--- src/rtl/cpu_dma_arbiter.sv ---
// Page DMA engine and core/DMA bus arbiter.
// Stalls the 6502 core while it copies a page to a fixed port.
module cpu_dma_arbiter #(
  parameter logic [15:0] TRIG_ADDR = 16'h4014,
  parameter logic [15:0] DEST_ADDR = 16'h2004,
  parameter int unsigned LEN       = 256
) (
  input  logic        clk,
  input  logic        reset,
  input  logic [15:0] cpu_address,
  input  logic        cpu_write,
  input  logic [7:0]  cpu_data_o,
  output logic [7:0]  cpu_data_i,
  output logic        cpu_ready,
  output logic [15:0] mem_address,
  output logic        mem_write,
  output logic [7:0]  mem_wdata,
  input  logic [7:0]  mem_rdata,
  output logic        dma_busy
);

  typedef enum logic [1:0] {
    IDLE,
    HALT,
    READ,
    WRITE
  } state_t;

  // LEN=256 wraps to 8'hFF, so the source never leaves the page
  localparam logic [7:0] LAST_IDX = 8'(LEN - 1);

  state_t     state_q, state_d;
  logic [7:0] idx_q, idx_d;
  logic [7:0] page_q, page_d;
  logic [7:0] buf_q, buf_d;
  logic       trig;

  assign trig       = cpu_write && (cpu_address == TRIG_ADDR);
  assign cpu_data_i = mem_rdata;
  assign cpu_ready  = (state_q == IDLE);
  assign dma_busy   = (state_q != IDLE);

  // State and transfer registers; reset drops any transfer in flight
  always_ff @(posedge clk) begin
    if (reset) begin
      state_q <= IDLE;
      idx_q   <= '0;
      page_q  <= '0;
      buf_q   <= '0;
    end else begin
      state_q <= state_d;
      idx_q   <= idx_d;
      page_q  <= page_d;
      buf_q   <= buf_d;
    end
  end

  // Next state and bus mux: core owns the bus in IDLE/HALT, DMA otherwise
  always_comb begin
    state_d     = state_q;
    idx_d       = idx_q;
    page_d      = page_q;
    buf_d       = buf_q;
    mem_address = cpu_address;
    mem_write   = cpu_write;
    mem_wdata   = cpu_data_o;
    unique case (state_q)
      IDLE: begin
        if (trig) begin
          page_d  = cpu_data_o;
          idx_d   = '0;
          state_d = HALT;
        end
      end
      HALT: begin
        // core writes cannot be stalled, wait for a read cycle
        if (!cpu_write) begin
          state_d = READ;
        end
      end
      READ: begin
        mem_address = {page_q, idx_q};
        mem_write   = 1'b0;
        buf_d       = mem_rdata;
        state_d     = WRITE;
      end
      WRITE: begin
        mem_address = DEST_ADDR;
        mem_write   = 1'b1;
        mem_wdata   = buf_q;
        if (idx_q == LAST_IDX) begin
          state_d = IDLE;
        end else begin
          idx_d   = idx_q + 8'd1;
          state_d = READ;
        end
      end
    endcase
  end

endmodule

--- config.mk ---
export PLATFORM = asap7
export DESIGN_NAME = cpu_dma_arbiter
export DESIGN_NICKNAME = d
export VERILOG_FILES = /design/src/rtl/cpu_dma_arbiter.sv
export SDC_FILE = /design/constraint.sdc
export NUM_CORES = 1
export LEC_CHECK = 0
export BUFFER_PORTS_ARGS = -buffer_cell BUFx2_ASAP7_75t_R
export CORE_ASPECT_RATIO = 0.8
export CORE_MARGIN = 1.5
export CORE_UTILIZATION = 54
export CORNER = BC
export CTS_CLUSTER_DIAMETER = 25
export CTS_CLUSTER_SIZE = 8
export DETAILED_ROUTE_END_ITERATION = 16
export MAX_ROUTING_LAYER = M5
export PLACE_DENSITY = 0.95
export RECOVER_POWER = 25
export SLEW_MARGIN = 20
export SYNTH_ARGS = -nofsm -noshare
export SYNTH_HDL_FRONTEND = slang
export SYNTH_SLANG_ARGS = --single-unit
--- constraint.sdc ---
# times in ps, capacitances in fF
create_clock -name clk -period 290 [get_ports clk]
set_input_delay 43.5 -clock clk [delete_from_list [all_inputs] [get_ports clk]]
set_output_delay 43.5 -clock clk [all_outputs]
set_load 1 [all_outputs]
==> results of run 1 <==
==> metal layers <==
layer  part of all wire  vias to the layer above  GRT usage  wire length (um)
M1                    -                      820          -                 -
M2                 0.44                     1004      0.177               237
M3                 0.40                      174      0.119               217
M4                0.098                       29     0.0167                53
M5                0.059                        0     0.0235                32
M6                    0                        0          -                 0
M7                    0                        -          -                 0
==> sequential cells by signal, indices dropped and copies added, names as in the netlist <==
register  count
state_q       2
idx_q         8
page_q        8
buf_q         8
==> cell families (layout without fill, tap and decap cells) <==
group | count (synthesis) | count (layout) | synth area share
flops | 26 | 26 | 0.321
simple gates | 77 | 77 | 0.298
buf+inv | 44 | 99 | 0.114
compound gates | 60 | 60 | 0.267
==> cell type report <==
type                    count  share of cell area
inverters                  23              0.0350
clock buffers               3             0.00760
multi-input cells         137               0.463
clock inverters             1             0.00253
repair buffers             72               0.186
well taps                  42              0.0426
flip-flops and latches     26               0.263
==> final timing paths <==
| kind | depth (start not counted) | endpoint | slack [ps] | startpoint |
|---|---|---|---|---|
| max | 6 | mem_address[6] | 16 | state_q[1] |
| min | 2 | page_q[6] | 24 | cpu_data_o[6] |
| max reg2reg | 5 | idx_q[1] | 42 | state_q[1] |
| min reg2reg | 2 | idx_q[5] | 56 | idx_q[5] |
==> through the flow <==
stage / area, sq um / setup WS [ps] / std cells
2_1_floorplan: 23.6 / 87.9 / 207
3_3_place_gp: 28.5 / 59.0 / 300
3_5_place_dp: 28.5 / 58.5 / 300
4_1_cts: 28.8 / 18.2 / 304
5_1_grt: 28.8 / 9.47 / 304
6_report: 28.8 / 16.4 / 304
==> Yosys cell counts <==
library cell | instances | area share
OR3x2 | 1 | 0.0043
OR5x1 | 3 | 0.015
BUFx2 | 18 | 0.056
DFFHQNx1 | 26 | 0.32
NAND2x1 | 19 | 0.070
BUFx3 | 1 | 0.0037
OR3x1 | 3 | 0.011
OA21x2 | 2 | 0.0086
OR3x4 | 1 | 0.0056
AND5x1 | 1 | 0.0049
NOR2x1 | 16 | 0.059
NAND3x1 | 1 | 0.0068
OA211x2 | 21 | 0.10
OR4x1 | 2 | 0.0086
AOI21x1 | 3 | 0.015
BUFx6f | 2 | 0.012
AND2x2 | 4 | 0.015
OAI21x1 | 3 | 0.015
OR2x2 | 4 | 0.015
AOI22x1 | 1 | 0.0062
AND3x1 | 20 | 0.074
AND4x1 | 2 | 0.0086
INVx1 | 23 | 0.043
AO21x1 | 27 | 0.10
AO221x1 | 3 | 0.019
==> power by group <==
part           switching (mW)  internal (mW)
Sequential         0.00000207          0.134
Clock                  0.0425         0.0163
Combinational          0.0143         0.0203
Total                  0.0568          0.171
==> critical path, stage by stage, from the launching register on <==
cell and delay, ps:
DFFHQNx1 68, BUFx6f 26, INVx1 34, NAND2x1 23
NOR2x1 10, AO21x1 17, BUFx2 14
==> flow_summary.ini, run 1 <==
[run_status]
status = complete, no violations

[worst_setup_path]
cp-end-kind = primary output
required_ps = 247
critPathKind = reg2out
cp-start-kind = register
path_max_fanout = 16
crit_arrival_ps = 230

[sta]
tightestPinTransition_ps = 136
tns_ps = 0
rsz0062_at_grt = false
drv_slew = 0
whs_ps = 23.8
clock_skew_ps = 3.31
hold_viol_final = 0
min_period_ps = 274
max-slew-margin-rel = 0.576
max_clock_freq_mhz = 3660
timing.final.crit_share = 0.943
setup_violations = 0

[grt]
grt_first_pass_wirelength_um = 869
grt_use_total = 0.0898
grt_max_degree = 29
overflow = 0
grt_pass1_vias = 1779

[clock_network]
hold_buffers = 0
post-cts-setup-buffers = 0
path_clk_slew_ps = 33
cts.sinks = 26
post_cts_resized = 0
root_buffer = BUFx2
cts_tree = done
clock_latency_ps = 37
h-tree-depth = 1
clockBufferDepth = 2
cts_buffers = 3

[synthesis]
yosys_warnings = 1
ys_types = 25
synth.cell_area_sq_um = 23.6
ys_seq_area_frac = 0.321
syn_area_per_cell_sq_um = 0.114
synthesis.instances = 207
synth-seq-cells = 26
syn-num-nets = 242

[cells_and_area]
fin_nets = 298
layout_common_cells = BUFx2 (72), AO21x1 (27), DFFHQNx1 (26)
multi_input_area_sq_um = 13.3
insertedDiodeCount = 0
areaGrowthSynthToFinish_pct = 21.8
fillCellCount = 227
final_common_cell = BUFx2
final-seq-area_sq_um = 7.58
drive_above_1_share = 0.412
post-route-util = 0.691

[floorplanning]
die-height_um = 8.92
rows = 21
core_area_sq_um = 41.6
initial_core_util = 0.567
die_x_um = 10.4
dieArea_sq_um = 92.7
pin_count = 70

[route]
drt_iter0_drc = 49
drc = 0
first_pass_iters = 6
vias = 2027
routedWlPerCell_um = 1.78
ant_nets = 0
vias_per_cell = 6.67
wl_um = 540

[job]
drv_cap = 0

[placed_design]
io_buffers = 69
gp_congestion = 0.545
place.detailed.hpwl_um = 437

[pwr]
power.density_mw_per_mm2 = 7910
finalPower_mw = 0.228
p_leak_nw = 17.0
max-vdd-ir-drop_mv = 3.13

[min_path]
min_path_type = in2reg
Note: power is estimated with default switching activity, not from simulation.
==> run 2: changes to the inputs <==
--- a/config.mk
+++ b/config.mk
@@ -5,10 +5,11 @@
 export SDC_FILE = /design/constraint.sdc
 export NUM_CORES = 1
 export LEC_CHECK = 0
-export BUFFER_PORTS_ARGS = -buffer_cell BUFx2_ASAP7_75t_R
+export ABC_AREA = 1
+export BUFFER_PORTS_ARGS = -buffer_cell BUFx4_ASAP7_75t_R
 export CORE_ASPECT_RATIO = 0.8
 export CORE_MARGIN = 1.5
-export CORE_UTILIZATION = 54
+export CORE_UTILIZATION = 55
 export CORNER = BC
 export CTS_CLUSTER_DIAMETER = 25
 export CTS_CLUSTER_SIZE = 8
==> flow_summary.ini, run 2 <==
[run_status]
status = complete, no violations

[clock_network]
root_buffer = BUFx2
path_clk_slew_ps = 31
h-tree-depth = 1
clockBufferDepth = 2
hold_buffers = 0
post_cts_resized = 0
post-cts-setup-buffers = 0
cts.sinks = 26
cts_buffers = 3
clock_latency_ps = 37
cts_tree = done

[grt]
grt_use_total = 0.0923
grtUsagem4 = 0.0219
use_m3 = 0.128
grt_max_degree = 25
overflow = 0
grt_first_pass_wirelength_um = 873
busiest_layer = M2
grt_pass1_vias = 1864
m2_usage = 0.167

[pwr]
p_sw_mw = 0.0570
p_comb_frac = 0.220
power.density_mw_per_mm2 = 7460
pwr-share-seq = 0.560
p_int_mw = 0.183
power.share.clock = 0.220
max-vdd-ir-drop_mv = 3.60
swShare = 0.238
p_leak_nw = 19.5

[synthesis]
synth.cell_area_sq_um = 25.2
yosys-top-cells-area = DFFHQNx1 (30%), AOI21x1 (7.9%), AO22x1 (6.8%)
synthFlopType = DFFHQNx1
ys_seq_area_frac = 0.301
yosysMostFrequentCell = INVx1
syn-num-nets = 238
syn_area_per_cell_sq_um = 0.124
synthesis.instances = 203
synthArstFlopShare = 0
yosys.area.top_type = DFFHQNx1
yosysTopAreaCellShare = 0.301
yosys_warnings = 1
synth_common_cells = INVx1 (29), DFFHQNx1 (26), AOI21x1 (17)
synth-seq-cells = 26
ys_types = 26

[cells_and_area]
insertedDiodeCount = 0
areaGrowthSynthToFinish_pct = 27.5
post-route-cell-area_sq_um = 32.1
fin_nets = 295
drive_above_1_share = 0.450
instances_no_fill = 300
largestRegisters = buf_q x8, idx_q x8, page_q x8
layout_common_cells = BUFx4 (69), INVx1 (29), DFFHQNx1 (26)
post-route-util = 0.754
final_common_cell = BUFx4

[route]
drt_iter0_drc = 24
first_pass_iters = 3
vias_per_cell = 6.35
drc = 0
wl_um = 535
ant_nets = 0
routedWlPerCell_um = 1.78
vias = 1904

[placed_design]
gp_congestion = 0.555
dp_cells = 297
io_buffers = 69
place.detailed.hpwl_um = 458
placed_cell_area_sq_um = 31.9

[worst_setup_path]
cp-start-kind = register
cp_slowest_stage_delay_ps = 64
critical_path.top_delay_family = buffers and inverters
crit_arrival_ps = 228
critPathKind = reg2out
cp-end-kind = primary output
timing.rr.end = page_q[7]
critPathSlowestCell = DFFHQNx1
cpMostUsedCell = BUFx2
worst_r2r_path_depth = 5
path_buf_inv = 3
cp_cell_sequence = BUFx2 -> NOR2x1 -> BUFx2 -> AO22x1 -> BUFx4
r2r_setup_slack_ps = 68
required_ps = 247
path_max_fanout = 22
r2r_start = state_q[1]

[sta]
max-slew-margin-rel = 0.636
timing.final.crit_share = 0.937
drv_slew = 0
setup_violations = 0
tns_ps = 0
tightestPinTransition_ps = 116
max_clock_freq_mhz = 3680
hold_viol_final = 0
min_period_ps = 272
rsz0062_at_grt = false
clock_skew_ps = 3.93

[floorplanning]
pin_count = 70
core_area_sq_um = 42.6
initial_core_util = 0.592
rows = 21
dieArea_sq_um = 95.6
die-height_um = 9.05
die_x_um = 10.6

[min_path]
min_path_type = in2reg
whs_path_depth = 2
min_to = idx_q[3]
min_from = reset

[job]
drv_cap = 0
run 2: cell types whose count changed after synthesis, sizes merged, moves of 6 or more:
cell and delta:
AND3 -20, OA211 -20, AO21 -15, AOI21 +14, OA21 +14, AO22 +13
NAND3 +8, INV +7, OAI21 +6
run 2: worst max path at each step:
stage                    start              end  slack (ps)  cells after the start
floorplan             idx_q[0]         idx_q[0]         111                      8
global placement    state_q[1]     mem_wdata[0]          78                      4
detailed placement  state_q[1]     mem_wdata[0]          76                      4
CTS                 state_q[1]     mem_wdata[0]          32                      4
global route        state_q[1]  mem_address[11]          12                      5
finish              state_q[1]  mem_address[11]          18                      5
run 2: power by group through the flow:
stage | clock network, mW | registers, mW | logic (mW)
after global placement | 0 | 0.140 | 0.0529
after floorplan | 0 | 0.140 | 0.0181
final | 0.0528 | 0.134 | 0.0526
after detailed placement | 0 | 0.140 | 0.0532
after global routing | 0.0553 | 0.134 | 0.0549
after CTS | 0.0527 | 0.134 | 0.0533
run 2: worst register-to-register path: stages (launching register included):
cell,delay [ps]
DFFHQNx1,62
BUFx2,32
AND2x2,26
NAND3x2,50
OAI21x1,26
AOI21x1,13
run 2: cell families after synthesis:
| family | Yosys count | synth area share |
|---|---|---|
| AOI/OAI and AO/OA | 72 | 0.324 |
| xor gates and xnor gates | 5 | 0.0318 |
| buffers and inverters | 49 | 0.120 |
| DFF | 26 | 0.301 |
| and+or+nand+nor | 51 | 0.222 |
run 2: final cells by class:
| cell class | instances | area (sq um) |
|---|---|---|
| Fill cell | 236 | 10.5 |
| Sequential cell | 26 | 7.58 |
| Multi-Input combinational cell | 128 | 14.6 |
| Tap cell | 42 | 1.22 |
| Inverter | 30 | 1.33 |
| Timing Repair Buffer | 71 | 7.19 |
| Clock buffer | 3 | 0.219 |
run 2: metal layers:
metal,routed length [um],vias to the layer above,share of wire
M7,0,-,0
M6,0,0,0
M5,32,0,0.060
M4,49,33,0.092
M3,228,115,0.43
M2,224,988,0.42
M1,-,768,-
run 2: stage by stage:
step           setup slack (ps)  power (mW)  hold WS [ps]
2_1_floorplan               111       0.158          35.1
3_3_place_gp               77.6       0.193          36.0
3_5_place_dp               75.8       0.193          36.3
4_1_cts                    31.8       0.240          22.9
5_1_grt                    12.2       0.244          22.1
6_report                   18.4       0.240          23.1
==> run 3: changes to the inputs <==
--- a/config.mk
+++ b/config.mk
@@ -9,14 +9,15 @@
 export BUFFER_PORTS_ARGS = -buffer_cell BUFx4_ASAP7_75t_R
 export CORE_ASPECT_RATIO = 0.8
 export CORE_MARGIN = 1.5
-export CORE_UTILIZATION = 55
+export CORE_UTILIZATION = 27
 export CORNER = BC
 export CTS_CLUSTER_DIAMETER = 25
 export CTS_CLUSTER_SIZE = 8
 export DETAILED_ROUTE_END_ITERATION = 16
 export MAX_ROUTING_LAYER = M5
-export PLACE_DENSITY = 0.95
+export PLACE_DENSITY = 0.61
 export RECOVER_POWER = 25
+export SKIP_CTS_REPAIR_TIMING = 1
 export SLEW_MARGIN = 20
 export SYNTH_ARGS = -nofsm -noshare
 export SYNTH_HDL_FRONTEND = slang
==> constraint.sdc (replaced) <==
# times in ps, capacitances in fF
create_clock -name clk -period 271 [get_ports clk]
set_input_delay 40.65 -clock clk [delete_from_list [all_inputs] [get_ports clk]]
set_output_delay 40.65 -clock clk [all_outputs]
set_load 1 [all_outputs]
==> flow_summary.ini, run 3 (synthesis gave the netlist of run 2 again) <==
[pwr]
power.density_mw_per_mm2 = 8250
finalPower_mw = 0.271
max-vdd-ir-drop_mv = 3.45
p_leak_nw = 19.8

[cells_and_area]
insertedDiodeCount = 0
layout_common_cells = BUFx4 (72), INVx1 (29), DFFHQNx1 (26)
fin_nets = 296
post-route-cell-area_sq_um = 32.8
largestRegisters = buf_q x8, idx_q x8, page_q x8
areaGrowthSynthToFinish_pct = 30.4
fillCellCount = 461
drive_above_1_share = 0.448
multi_input_area_sq_um = 14.5
instances_no_fill = 321
final_common_cell = BUFx4
final-seq-area_sq_um = 7.58

[min_path]
min_path_type = in2reg
min_from = reset

[sta]
tns_ps = 0
clock_skew_ps = 1.54
max-slew-margin-rel = 0.639
drv_slew = 0
rsz0062_at_grt = false
setup_violations = 0
max_clock_freq_mhz = 4030
hold_viol_final = 0
timing.final.crit_share = 0.915
tightestPinTransition_ps = 115
setup_slack_ps = 23.0
min_period_ps = 248

[worst_setup_path]
critPathSlowestCell = DFFHQNx1
r2r_setup_slack_ps = 70
critPathKind = reg2out
cp_cell_sequence = BUFx3 -> NOR2x1 -> BUFx3 -> AO22x1 -> BUFx4
cp_slowest_stage_delay_ps = 47
cp-start-kind = register
cpMostUsedCell = BUFx3
crit_arrival_ps = 207
cp-end-kind = primary output
cp-startpoint = state_q[1]
path_max_fanout = 22
required_ps = 230
critical_path.top_delay_family = buffers and inverters
r2r_start = idx_q[0]
path_buf_inv = 3

[route]
drc = 0
vias_per_cell = 5.88
ant_nets = 0
wl_m3_um = 242
vias = 1889
m4WireLength_um = 75
drt_iter0_drc = 9
wl_m2_um = 264
routedWlPerCell_um = 1.93
wl_um = 618
first_pass_iters = 3

[clock_network]
cts_tree = done
cts_buffers = 3
root_buffer = BUFx4
cts.sinks = 26
path_clk_slew_ps = 20
h-tree-depth = 1
clock_latency_ps = 40
clockBufferDepth = 2

[floorplanning]
die_x_um = 13.8
dieArea_sq_um = 161
die-height_um = 11.6
rows = 31
pin_count = 70
core_area_sq_um = 89.9
initial_core_util = 0.280

[grt]
overflow = 0
grt_use_total = 0.0617
grt_max_degree = 25
grt_pass1_vias = 1938
grt_first_pass_wirelength_um = 990

[placed_design]
io_buffers = 69
dp_slack_ps = 67.7
gp_congestion = 0.551
place.detailed.hpwl_um = 516
placed_cell_area_sq_um = 32.6
dp_cells = 318

[job]
drv_cap = 0

[run_status]
status = complete, no violations
==> run 3: cell types whose count changed in the layout (fill, tap and decap cells not counted) <==
cell / previous run / this run
NAND2x1: 13 / 14
BUFx4: 69 / 72
NAND2x2: 2 / 1
BUFx3: 0 / 3
BUFx2: 5 / 0
==> run 3: cell type report <==
class | count | area share
clock buffers | 3 | 0.00933
flip-flops and latches | 26 | 0.231
inverters | 30 | 0.0404
repair buffers | 72 | 0.222
multi-input cells | 128 | 0.442
well taps | 62 | 0.0551
==> run 3: power breakdown <==
group / leakage [nW] / switching, mW / internal, mW
clock: 0.228 / 0.0434 / 0.0270
sequential: 4.29 / 0.000000975 / 0.144
combinational: 15.2 / 0.0205 / 0.0365
total: 19.8 / 0.0639 / 0.207
==> run 3: worst reg2reg max path, stage by stage, from the launching register on <==
cell	delay [ps]
DFFHQNx1	56
NOR2x2	18
NAND2x1	20
NOR2x2	15
NAND2x2	13
OAI21x1	31
AO21x2	35
NOR2x2	7
==> run 3: final timing paths <==
check,depth (start not counted),endpoint
max,5,mem_address[12]
min,2,idx_q[2]
max reg2reg,7,idx_q[0]
min reg2reg,1,page_q[1]
==> run 3: metrics by stage <==
step                 util  hold slack, ps
floorplan               -            35.1
global placement    0.362            36.3
detailed placement  0.362            36.4
CTS                 0.366            17.2
global route        0.365            16.6
finish              0.365            16.9
==> run 3: routing by layer <==
metal  vias to the layer above  GRT usage  share of wire
M7                           -          -              0
M6                           0          -              0
M5                           0     0.0140          0.057
M4                          32     0.0305           0.12
M3                         117     0.0782           0.39
M2                         970      0.111           0.43
M1                         770          -              -
